==> config.mk <==
export PLATFORM = asap7
export DESIGN_NAME = seq_bit_serializer_flat
export DESIGN_NICKNAME = d
export VERILOG_FILES = /design/src/rtl/seq_ser_if.sv /design/src/rtl/seq_bit_serializer.sv /design/src/flat_wrapper.sv
export SDC_FILE = /design/constraint.sdc
export NUM_CORES = 1
export LEC_CHECK = 0
export BUFFER_PORTS_ARGS = -buffer_cell BUFx2_ASAP7_75t_R
export CAP_MARGIN = 15
export CORE_MARGIN = 1
export CORE_UTILIZATION = 40
export CORNER = WC
export CTS_CLUSTER_DIAMETER = 20
export DETAILED_ROUTE_END_ITERATION = 7
export PLACE_DENSITY = 0.74
export SYNTH_ARGS = -nofsm -noshare
export SYNTH_HDL_FRONTEND = slang
export SYNTH_SLANG_ARGS = --single-unit
==> constraint.sdc <==
# times in ps, capacitances in fF
create_clock -name clk -period 670 [get_ports clk]
set_clock_uncertainty 20 [all_clocks]
set_input_delay 201 -clock clk [delete_from_list [all_inputs] [get_ports clk]]
set_output_delay 201 -clock clk [all_outputs]
set_load 0.5 [all_outputs]
==> src/rtl/seq_ser_if.sv <==
// -----------------------------------------------------------------------------
// seq_ser_if -- bundle between a word producer and seq_bit_serializer.
//
// Signals:
//   din        [W-1:0]  parallel word, sampled only on a transfer
//   din_valid           producer has a word to send
//   din_ready           serializer accepts din this cycle
//   x                   serial bit to the sequence detector
//   x_valid             x carries a frame bit
//   busy                frame in progress
//   frame_done          one-cycle pulse on the last bit of a frame
//
// Modports:
//   master : producer / observer side (drives din, din_valid)
//   slave  : serializer side (drives din_ready and the serial outputs)
// -----------------------------------------------------------------------------
interface seq_ser_if #(
  parameter int W = 8
);
  logic [W-1:0] din;
  logic         din_valid;
  logic         din_ready;
  logic         x;
  logic         x_valid;
  logic         busy;
  logic         frame_done;

  modport master (
    output din, din_valid,
    input  din_ready, x, x_valid, busy, frame_done
  );

  modport slave (
    input  din, din_valid,
    output din_ready, x, x_valid, busy, frame_done
  );
endinterface

==> src/rtl/seq_bit_serializer.sv <==
// -----------------------------------------------------------------------------
// seq_bit_serializer -- parallel-in / serial-out stage feeding the 4-ones
// sequence detector, one bit per clk.
//
// Accepts W-bit words over a valid/ready handshake and shifts them out
// back-to-back with no gap between frames. Between frames x sits at
// IDLE_LEVEL so runs of ones seen by the detector are broken.
//
// Parameters:
//   W          word width, 2..32
//   MSB_FIRST  1: din[W-1] first, 0: din[0] first
//   IDLE_LEVEL level driven on x when no frame is active
//
// Ports:
//   clk   rising-edge clock
//   rst   synchronous reset, active high
//   bus   seq_ser_if.slave (din/din_valid in; din_ready, x, x_valid, busy,
//         frame_done out). din_ready is combinational, the rest registered.
//
// Build option:
//   SEQ_SER_PARITY_EN  when defined, every frame carries one extra cycle with
//                      even parity (XOR of the word); frame_done and din_ready
//                      then move to that parity cycle. Frame length W+1.
// -----------------------------------------------------------------------------
module seq_bit_serializer #(
  parameter int   W          = 8,
  parameter bit   MSB_FIRST  = 1'b1,
  parameter logic IDLE_LEVEL = 1'b0
) (
  input  logic     clk,
  input  logic     rst,
  seq_ser_if.slave bus
);

  localparam int CW = (W > 1) ? $clog2(W) : 1;

  localparam logic [CW-1:0] CNT_LAST = CW'(W - 1);
`ifndef SEQ_SER_PARITY_EN
  localparam logic [CW-1:0] CNT_PENULT = CW'(W - 2);
`endif

  localparam logic [1:0] ST_IDLE   = 2'd0;
  localparam logic [1:0] ST_SHIFT  = 2'd1;
`ifdef SEQ_SER_PARITY_EN
  localparam logic [1:0] ST_PARITY = 2'd2;
`endif

  logic [1:0]    state_q, state_d;
  logic [W-1:0]  sreg_q,  sreg_d;
  logic [CW-1:0] cnt_q,   cnt_d;
  logic          x_q,     x_d;
  logic          xv_q,    xv_d;
  logic          busy_q,  busy_d;
  logic          fd_q,    fd_d;
`ifdef SEQ_SER_PARITY_EN
  logic          par_q,   par_d;
`endif

  logic          last_beat;
  logic          xfer;
  logic          state_ok;

  // The bit on x is registered in x_q; sreg holds only the bits not yet sent,
  // so the next bit is always at the "outgoing" end of sreg.
  logic          load_bit;
  logic [W-1:0]  load_rem;
  logic          next_bit;
  logic [W-1:0]  next_rem;

  always_comb begin
    if (MSB_FIRST) begin
      load_bit = bus.din[W-1];
      load_rem = {bus.din[W-2:0], 1'b0};
      next_bit = sreg_q[W-1];
      next_rem = {sreg_q[W-2:0], 1'b0};
    end else begin
      load_bit = bus.din[0];
      load_rem = {1'b0, bus.din[W-1:1]};
      next_bit = sreg_q[0];
      next_rem = {1'b0, sreg_q[W-1:1]};
    end
  end

  // The cycle in which a following word may be taken without a gap.
`ifdef SEQ_SER_PARITY_EN
  assign last_beat = (state_q == ST_PARITY);
  assign state_ok  = (state_q == ST_IDLE) || (state_q == ST_SHIFT) ||
                     (state_q == ST_PARITY);
`else
  assign last_beat = (state_q == ST_SHIFT) && (cnt_q == CNT_LAST);
  assign state_ok  = (state_q == ST_IDLE) || (state_q == ST_SHIFT);
`endif

  // Held low during reset so a word offered alongside rst is never taken.
  assign bus.din_ready = !rst && ((state_q == ST_IDLE) || last_beat);
  assign xfer          = bus.din_valid && bus.din_ready;

  always_comb begin
    state_d = state_q;
    sreg_d  = sreg_q;
    cnt_d   = cnt_q;
    x_d     = x_q;
    xv_d    = xv_q;
    busy_d  = busy_q;
    fd_d    = fd_q;
`ifdef SEQ_SER_PARITY_EN
    par_d   = par_q;
`endif

    // Mid-frame data bit: advance to the next bit.
    if (state_q == ST_SHIFT && cnt_q != CNT_LAST) begin
      x_d    = next_bit;
      sreg_d = next_rem;
      cnt_d  = cnt_q + CW'(1);
`ifdef SEQ_SER_PARITY_EN
      fd_d   = 1'b0;
`else
      // Registered pulse: raise it on the edge that enters the last bit.
      fd_d   = (cnt_q == CNT_PENULT);
`endif
    end

`ifdef SEQ_SER_PARITY_EN
    // Last data bit: the parity cycle follows and becomes the frame end.
    if (state_q == ST_SHIFT && cnt_q == CNT_LAST) begin
      state_d = ST_PARITY;
      x_d     = par_q;
      sreg_d  = '0;
      cnt_d   = '0;
      fd_d    = 1'b1;
    end
`endif

    // Frame ends with no follow-on word, or the state register is corrupt.
    if ((last_beat && !xfer) || !state_ok) begin
      state_d = ST_IDLE;
      sreg_d  = '0;
      cnt_d   = '0;
      x_d     = IDLE_LEVEL;
      xv_d    = 1'b0;
      busy_d  = 1'b0;
      fd_d    = 1'b0;
    end

    // A transfer only happens in IDLE or on the last beat; either way the new
    // word's first bit goes out on the next cycle.
    if (xfer) begin
      state_d = ST_SHIFT;
      sreg_d  = load_rem;
      cnt_d   = '0;
      x_d     = load_bit;
      xv_d    = 1'b1;
      busy_d  = 1'b1;
      fd_d    = 1'b0;
`ifdef SEQ_SER_PARITY_EN
      par_d   = ^bus.din;
`endif
    end
  end

  always_ff @(posedge clk) begin
    if (rst) begin
      state_q <= ST_IDLE;
      sreg_q  <= '0;
      cnt_q   <= '0;
      x_q     <= IDLE_LEVEL;
      xv_q    <= 1'b0;
      busy_q  <= 1'b0;
      fd_q    <= 1'b0;
`ifdef SEQ_SER_PARITY_EN
      par_q   <= 1'b0;
`endif
    end else begin
      state_q <= state_d;
      sreg_q  <= sreg_d;
      cnt_q   <= cnt_d;
      x_q     <= x_d;
      xv_q    <= xv_d;
      busy_q  <= busy_d;
      fd_q    <= fd_d;
`ifdef SEQ_SER_PARITY_EN
      par_q   <= par_d;
`endif
    end
  end

  assign bus.x          = x_q;
  assign bus.x_valid    = xv_q;
  assign bus.busy       = busy_q;
  assign bus.frame_done = fd_q;

endmodule

==> src/flat_wrapper.sv <==
// flat-port wrapper written by rule: the top's interface ports become plain ports
module seq_bit_serializer_flat 
#(
  parameter int   W          = 8,
  parameter bit   MSB_FIRST  = 1'b1,
  parameter logic IDLE_LEVEL = 1'b0
)
  (clk, rst, bus_din, bus_din_valid, bus_din_ready, bus_x, bus_x_valid, bus_busy, bus_frame_done);
  seq_ser_if #(.W(W)) bus_i ();
  input  logic clk;
  input  logic rst;
  input wire logic [$bits(bus_i.din)-1:0] bus_din;
  input wire logic [$bits(bus_i.din_valid)-1:0] bus_din_valid;
  output wire logic [$bits(bus_i.din_ready)-1:0] bus_din_ready;
  output wire logic [$bits(bus_i.x)-1:0] bus_x;
  output wire logic [$bits(bus_i.x_valid)-1:0] bus_x_valid;
  output wire logic [$bits(bus_i.busy)-1:0] bus_busy;
  output wire logic [$bits(bus_i.frame_done)-1:0] bus_frame_done;
  assign bus_i.din = bus_din;
  assign bus_i.din_valid = bus_din_valid;
  assign bus_din_ready = bus_i.din_ready;
  assign bus_x = bus_i.x;
  assign bus_x_valid = bus_i.x_valid;
  assign bus_busy = bus_i.busy;
  assign bus_frame_done = bus_i.frame_done;
  seq_bit_serializer #(.W(W), .MSB_FIRST(MSB_FIRST), .IDLE_LEVEL(IDLE_LEVEL)) u_core (.clk(clk), .rst(rst), .bus(bus_i));
endmodule
======== Word level (Yosys, flattened, before mapping) ========
Index checks and enable logic that the tools add are counted.
storage, ports and cells
  register bits ........................... 14
  word-level logic and storage cells ...... 35
cells by class
  $add $sub $neg .......................... 1
  equality and inequality tests ........... 3
  multiplexer cells ....................... 10
  reductions and logical operators ........ 15
operators with widths
  operator               count
  $mux W8                3
  $mux W1                7
  $eq A3 B3 Y1 const B   2
  $logic_and A1 B1 Y1    5
  $add A3 B1 Y3 const B  1
  $logic_not A1 Y1       3
  $logic_or A1 B1 Y1     3
  $ne A3 B3 Y1 const B   1
  $reduce_bool A3 Y1     1
  $reduce_or A3 Y1       1
  $logic_not A2 Y1       1
  $reduce_bool A2 Y1     1

======== Longest topological paths before layout ========
Gate-level depths: netlist of the first run.
  word-level depth ........................ 10
  gate-level depth with buffers ........... 5
  gate-level depth less buffers ........... 4

======== Worst setup path before layout of the first run ========
Ideal clock, no wire load.
  path kind ............................... input -> output
  start point ............................. in rst
  end point ............................... out bus_din_ready
  data arrival time ....................... 278.0 ps
  data required time ...................... 449.0 ps
  path slack .............................. 171.0 ps
  stages .................................. 3
  path buffers ............................ 1
  cell sequence ........................... INVx1 -> BUFx3 -> OA21x2
between the ends
  word-level cells in the longest chain between the ends .. 2
ends and longest elaborated chain
  element              line                      source
  start, declared      flat_wrapper.sv:11        input logic rst;
  $logic_not A1 Y1     seq_bit_serializer.sv:95  assign bus.din_ready = !rst && ((state_q == ST_IDLE) || last_beat);
  $logic_and A1 B1 Y1  seq_bit_serializer.sv:95
  end, declared        flat_wrapper.sv:14        output wire logic [$bits(bus_i.din_ready)-1:0] bus_din_ready;
Every way passes these cells.

======== Final worst setup path of the first run ========
Same ends and word-level chain as after synthesis.

==> summary.md, run 1 <==
| Metric | Value |
|---|---|
| Drt first-iter violations | `28` |
| CTS tree | `done` |
| Post-Synthesis Cell Area | `around 10 sq um` |
| Std-Cell Core Area | `roughly 24 sq um` |
| Row cnt | `18` |
| Endpoints failing hold | `0` |
| WL per Instance | `1.31 um` |
| Synth Flop Type | `DFFHQNx1` |
| Area growth syn-to-layout | `17.2%` |
| DRT Pass-1 Iters | `2` |
| CTS Hold Buffers Added | `0` |
| Leak pwr | `approximately 0.12 uW` |
| Required @ worst endpoint | `449 ps` |
| Peak Freq | `between 1.5 and 2 GHz` |
| Count leader, synth | `DFFHQNx1` |
| Post-synthesis xor/xnor area fraction | `0%` |
| Max-capacitance violation count | `0` |
| Post-route cell area | `11.7 sq um` |
| Largest net degree at the start of global routing | `14` |
| Residual DRC | `0` |
| Synth top area share | `38.0%` |
| FF-to-FF path depth | `4` |
| FILL cells | `between 100 and 150` |
| ANT nets after route | `0` |
| Area of the multi-input gates | `roughly 4.9 sq um` |
| Element type at the critical path start | `primary input` |
| Flop-to-flop setup slack | `roughly 300 ps` |
| Gr ovfl total | `0` |
| Overall Power | `37.9 uW` |
| Hold/Removal Path Class | `reg2reg` |
| Peak VDD IR | `between 0.0008 and 0.0009 V` |
| TritonCTS Buffers | `3` |
| Pre-CTS setup slack | `94.3 ps` |
| Post-Syn Nets | `88` |
| GPL Wtd Cong | `slightly below 0.5` |
| Worst slew pin tran | `about 140 ps` |
| I/O pin count | `16` |
| Simple-gate area share of the yosys netlist | `18.4%` |
| Die Ht | `between 6 and 7 um` |
| Period minus WS final | `between 500 and 600 ps` |
| Seq/Total Area, Yosys | `between 30% and 40%` |
| R2r endpoint | `u_core.sreg_q[5]$_SDFFE_PP0P_` |
| Clock slew at reported path FFs | `approximately 35 ps` |
| Clock latency on the worst-skew pair | `between 60 and 70 ps` |
| Initial Utilization | `about 41%` |
| RSZ-0062 raised after global routing | `false` |
| Worst Hold End | `u_core.bus.frame_done$_SDFFE_PP0P_` |
| Critical path arrival | `354 ps` |
| Worst Path Max Fanout | `11` |
| Synth async-reset ratio | `0%` |
| I/O Buffers | `15` |
| DRT Wirelength | `about 170 um` |
| Die width | `7.00 um` |
| Setup Crit Path Kind | `in2out` |
| Synth area leaders | `DFFHQNx1 (38%), AO21x1 (7.0%), AO222x2 (7.0%)` |
| Hold_sp | `u_core.bus.frame_done$_SDFFE_PP0P_` |
| PostCTS Resize Cnt | `0` |
| Yosys warnings | `1` |
| Ant diodes | `0` |
| Distinct cell type count after synthesis | `23` |
| Sequential cell area | `3.79 sq um` |
| Share of layout cells above drive strength 1 | `a little over two fifths` |
| Post-synthesis register bit count | `13` |
| Final Setup Violations | `0` |
| Tot GR Track Use | `4.59%` |
| Post-CTS setup buffers | `0` |
| Worst setup EP type | `output port` |
| Synthesized-area fraction occupied by adder cells | `0%` |
| Maximum root-to-sink buffer count | `2` |
| Cells after Synth | `77` |
| First-pass GRT wire length | `286 um` |
| Final net count | `about 100` |
| Setup_tns | `0 ps` |
| Status | `complete, no violations` |
| Clock sink count | `13` |
| Complex-gate fraction of the synthesized area | `a little under a third` |
| Synth area leader | `DFFHQNx1` |
| Avg Cell Area, Syn | `between 0.1 and 0.15 sq um` |
| CTS root buffer | `BUFx2` |
| Vias per cell | `between 5 and 6` |
| Htree depth | `1` |
| DP Area | `~11 sq um` |
| Die ar. | `48.9 sq um` |
| Number of global-route vias before repair | `~660` |
| Slew Limit Fails | `0` |
| Most frequent cells after synthesis | `DFFHQNx1 (13), INVx1 (11), AO21x1 (8)` |
| Pwr dens | `3240 nW/um^2` |
| Main combinational cell family by area after synthesis | `compound AO/OA/AOI/OAI gates` |
| Relative slew slack | `a little under three fifths` |
| Hold Path Cell Cnt | `1` |
| Min setup slack post-route | `roughly 95 ps` |
| Worst r2r src | `u_core.state_q[0]$_SDFFE_PP0P_` |
| Crit share post-route | `a little under nine tenths` |
| Total number of vias | `689` |
| Final HPWL DP | `about 130 um` |
routing by layer:
layer | routed length [um] | vias to the layer above | track usage (%)
M2 | 67 | 346 | 9.48
M4 | 16 | 12 | 3.12
M5 | 5 | 0 | 1.46
M3 | 77 | 36 | 8.54
M7 | 0 | - | 0
M6 | 0 | 0 | 0
M1 | - | 295 | -
area by class of cell:
cell class              instances  share of cell area, %
flip-flops and latches         13                   32.4
well taps                      36                   8.97
repair buffers                 15                   9.34
clock buffers                   4                   2.49
multi-input cells              46                   42.2
inverters                      12                   4.61
stage by stage:
step | hold slack, ps | util [%] | std cells
floorplan | 62.0 | - | 77
global placement | 66.2 | 47.3 | 122
detailed placement | 65.6 | 47.3 | 122
CTS | 67.6 | 48.5 | 126
global route | 69.3 | 48.5 | 126
finish | 67.5 | 48.5 | 126
flip-flops by register name, indices dropped and copies added, names as in the netlist:
name,cells
u_core.bus.frame_done,1
u_core.bus.x,1
u_core.state_q,1
u_core.cnt_q,3
u_core.sreg_q,7
cell usage in the layout, fill, tap and decap left out:
master,netlist,layout
BUFx2,1,19
DFFHQNx1,13,13
INVx1,11,11
AO21x1,8,8
AND2x2,7,7
OR3x1,6,6
OA211x2,4,4
AO222x2,4,4
AO22x1,3,3
OA21x2,2,2
AOI21x1,2,2
AND3x1,2,2
OAI21x1,2,2
INVx2,1,1
NOR3x1,1,1
NAND2x1,1,1
OR2x2,1,1
AOI211x1,1,1
AND4x1,1,1
NOR2x1,1,1
cell families after synthesis:
logic type,count (synthesis)
AOI/OAI and AO/OA,26
buffers and inverters,18
DFF,13
and+or+nand+nor,20
how the worst max path moves through the flow:
stage,endpoint,slack (ps),startpoint
floorplan,bus_din_ready,171,rst
global placement,bus_din_ready,97,rst
detailed placement,bus_din_ready,94,rst
CTS,bus_din_ready,94,rst
global route,bus_din_ready,87,rst
finish,bus_din_ready,95,rst
report_power, final:
part | internal, uW | leakage, uW | switching [uW]
clock network | 4.71 | 0.00377 | 5.94
registers | 19.4 | 0.0354 | 0.862
logic | 3.98 | 0.0826 | 2.90
worst max-delay path: stages:
cell and delay (ps):
BUFx2 29, INVx1 50, OA21x2 47, BUFx2 26
Power figures use the tool's default switching activity.
==> run 2, diff against run 1 <==
--- a/config.mk
+++ b/config.mk
@@ -7,12 +7,14 @@
 export LEC_CHECK = 0
 export BUFFER_PORTS_ARGS = -buffer_cell BUFx2_ASAP7_75t_R
 export CAP_MARGIN = 15
-export CORE_MARGIN = 1
+export CORE_MARGIN = 1.2
 export CORE_UTILIZATION = 40
 export CORNER = WC
+export CTS_BUF_LIST = BUFx4_ASAP7_75t_R BUFx8_ASAP7_75t_R
 export CTS_CLUSTER_DIAMETER = 20
 export DETAILED_ROUTE_END_ITERATION = 7
 export PLACE_DENSITY = 0.74
+export SETUP_SLACK_MARGIN = 20.0
 export SYNTH_ARGS = -nofsm -noshare
 export SYNTH_HDL_FRONTEND = slang
 export SYNTH_SLANG_ARGS = --single-unit
==> summary.md, run 2 (synthesis results as in run 1) <==
| Metric | Value |
|---|---|
| Placed Cells | `120 (-1.6%)` |
| Initial Utilization | `44.3% (+2.9 points)` |
| CTS Hold Buffers Added | `0 (unchanged)` |
| WL per Instance | `1.34 um (+2.2%)` |
| Post-CTS setup buffers | `0 (unchanged)` |
| Relative slew slack | `57.1% (+1.3 points)` |
| Die ar. | `54.7 sq um (+12%)` |
| Crit share post-route | `85.6% (-0.20 points)` |
| DRT Wirelength | `166 um (+0.61%)` |
| Die width | `7.40 um (+5.7%)` |
| Pwr dens | `3530 nW/um^2 (+8.9%)` |
| Number of global-route vias before repair | `703 (+5.9%)` |
| Clk pwr share | `34.1% (+6.0 points)` |
| Clock slew at reported path FFs | `27 ps (-9 ps)` |
| Std-Cell Core Area | `22.6 sq um (-6.6%)` |
| Overall Power | `41.5 uW (+9.5%)` |
| Area growth syn-to-layout | `17.8%` |
| Worst Path Max Fanout | `11 (unchanged)` |
| Total number of vias | `707 (+2.6%)` |
| Endpoints failing hold | `0 (unchanged)` |
| Setup Crit Path Kind | `in2out` |
| Worst slew pin tran | `137 ps (-4.29 ps)` |
| Worst setup EP type | `output port` |
| Sequential cell area | `3.79 sq um (unchanged)` |
| P_int | `31.8 uW (+13%)` |
| GPL Wtd Cong | `0.453 (-6.3%)` |
| I/O pin count | `16 (unchanged)` |
| Drt first-iter violations | `15 (-46%)` |
| FILL cells | `115 (-12%)` |
| First-pass GRT wire length | `277 um (-3.1%)` |
| Period minus WS final | `574 ps (-1.32 ps)` |
| PostCTS Resize Cnt | `0 (unchanged)` |
| CTS tree | `done` |
| RSZ-0062 raised after global routing | `false` |
| Required @ worst endpoint | `449 ps (about the same)` |
| I/O Buffers | `15 (unchanged)` |
| Hold_sp | `u_core.bus.frame_done$_SDFFE_PP0P_` |
| Maximum root-to-sink buffer count | `2 (unchanged)` |
| CTS root buffer | `BUFx4` |
| Status | `complete, no violations` |
| Vias per cell | `5.70 (+4.3%)` |
| Critical Path Start | `rst` |
| Leak pwr | `0.125 uW (+2.3%)` |
| Finished Layout Cells | `124 (-1.6%)` |
| Largest registers | `u_core.sreg_q x7, u_core.cnt_q x3` |
| Clock sink count | `13 (unchanged)` |
| Sequential power share | `49.2% (-4.3 points)` |
| Worst r2r src | `u_core.cnt_q[0]$_SDFFE_PP0P_` |
| Htree depth | `1 (unchanged)` |
| Slew Limit Fails | `0 (unchanged)` |
| Critical path arrival | `353 ps (about the same)` |
| Die Ht | `7.40 um (+5.7%)` |
| Row cnt | `17 (-1)` |
| Final HPWL DP | `134 um (+3.6%)` |
| Max-capacitance violation count | `0 (unchanged)` |
| Hold/Removal Path Class | `reg2reg` |
| Area of the multi-input gates | `4.94 sq um (unchanged)` |
| DRT Pass-1 Iters | `2 (unchanged)` |
| Element type at the critical path start | `primary input` |
| ANT nets after route | `0 (unchanged)` |
| Clock latency on the worst-skew pair | `70 ps (+6 ps)` |
| Biggest register | `u_core.sreg_q` |
| Sw Pwr | `9.57 uW (-1.4%)` |
| Final Setup Violations | `0 (unchanged)` |
| TritonCTS Buffers | `3 (unchanged)` |
| Sw Ratio | `23.1% (-2.5 points)` |
| Peak Freq | `1.74 GHz (+0.23%)` |
| Ant diodes | `0 (unchanged)` |
| Final net count | `102 (unchanged)` |
| Most common cell after layout, fill and taps aside | `BUFx2` |
| Combinational power share | `16.8% (-1.6 points)` |
| Residual DRC | `0 (unchanged)` |
| Commonest cells after routing, fill and taps aside | `BUFx2 (15), DFFHQNx1 (13), INVx1 (11)` |
| Peak VDD IR | `0.00121 V (+35%)` |
| Tot GR Track Use | `4.13% (-0.46 points)` |
| Max reg flops | `7 (unchanged)` |
| Gr ovfl total | `0 (unchanged)` |
| Largest net degree at the start of global routing | `14 (unchanged)` |
| Share of layout cells above drive strength 1 | `42.2% (unchanged)` |
| Setup_tns | `0 ps (unchanged)` |
-- run 2: changes by cell type in the layout (fill, tap and decap cells not counted) --
cell,change
BUFx2,-4
BUFx4,+4
-- run 2: layer usage --
| metal | share of wire, % | vias to the layer above | track usage (%) | routed length (um) |
|---|---|---|---|---|
| M7 | 0 | - | 0 | 0 |
| M4 | 6.0 | 11 | 1.91 | 10 |
| M5 | 4.2 | 0 | 2.05 | 7 |
| M3 | 46 | 28 | 7.80 | 77 |
| M6 | 0 | 0 | 0 | 0 |
| M1 | - | 295 | - | - |
| M2 | 42 | 373 | 8.57 | 70 |
-- run 2: worst paths after layout --
path                                   endpoint  cells past startpoint  slack [ps]
max                               bus_din_ready                      4          96
min reg2reg  u_core.bus.frame_done$_SDFFE_PP0P_                      1          69
max reg2reg  u_core.bus.frame_done$_SDFFE_PP0P_                      4         302
min          u_core.bus.frame_done$_SDFFE_PP0P_                      1          69
-- run 2: critical path, stage by stage --
cell,delay (ps)
BUFx2,29
INVx1,48
OA21x2,47
BUFx2,26
-- run 2: layout make-up --
cell class,instances,area share [%]
repair buffers,15,9.29
multi-input cells,46,42.0
flip-flops and latches,13,32.2
inverters,12,4.58
clock buffers,4,3.47
well taps,34,8.43
-- run 2: power groups by stage --
stage | combinational [uW] | sequential (uW) | clock, uW
final | 6.97 | 20.4 | 14.1
after global routing | 7.43 | 20.5 | 15.0
after CTS | 7.01 | 20.4 | 14.2
after detailed placement | 6.98 | 21.0 | 0
after global placement | 6.95 | 21.0 | 0
after floorplan | 6.58 | 20.7 | 0
-- run 2: per-stage QoR --
step                      hold WS (ps)  utilization [%]  instance area [sq um]  setup WS (ps)
after floorplan                   62.0                -                   9.99            171
after global placement            65.6             50.4                   11.4           97.0
after detailed placement          67.2             50.4                   11.4           96.1
after CTS                         69.3             52.2                   11.8           96.1
after global routing              77.1             52.2                   11.8           88.7
final                             68.6             52.2                   11.8           96.5
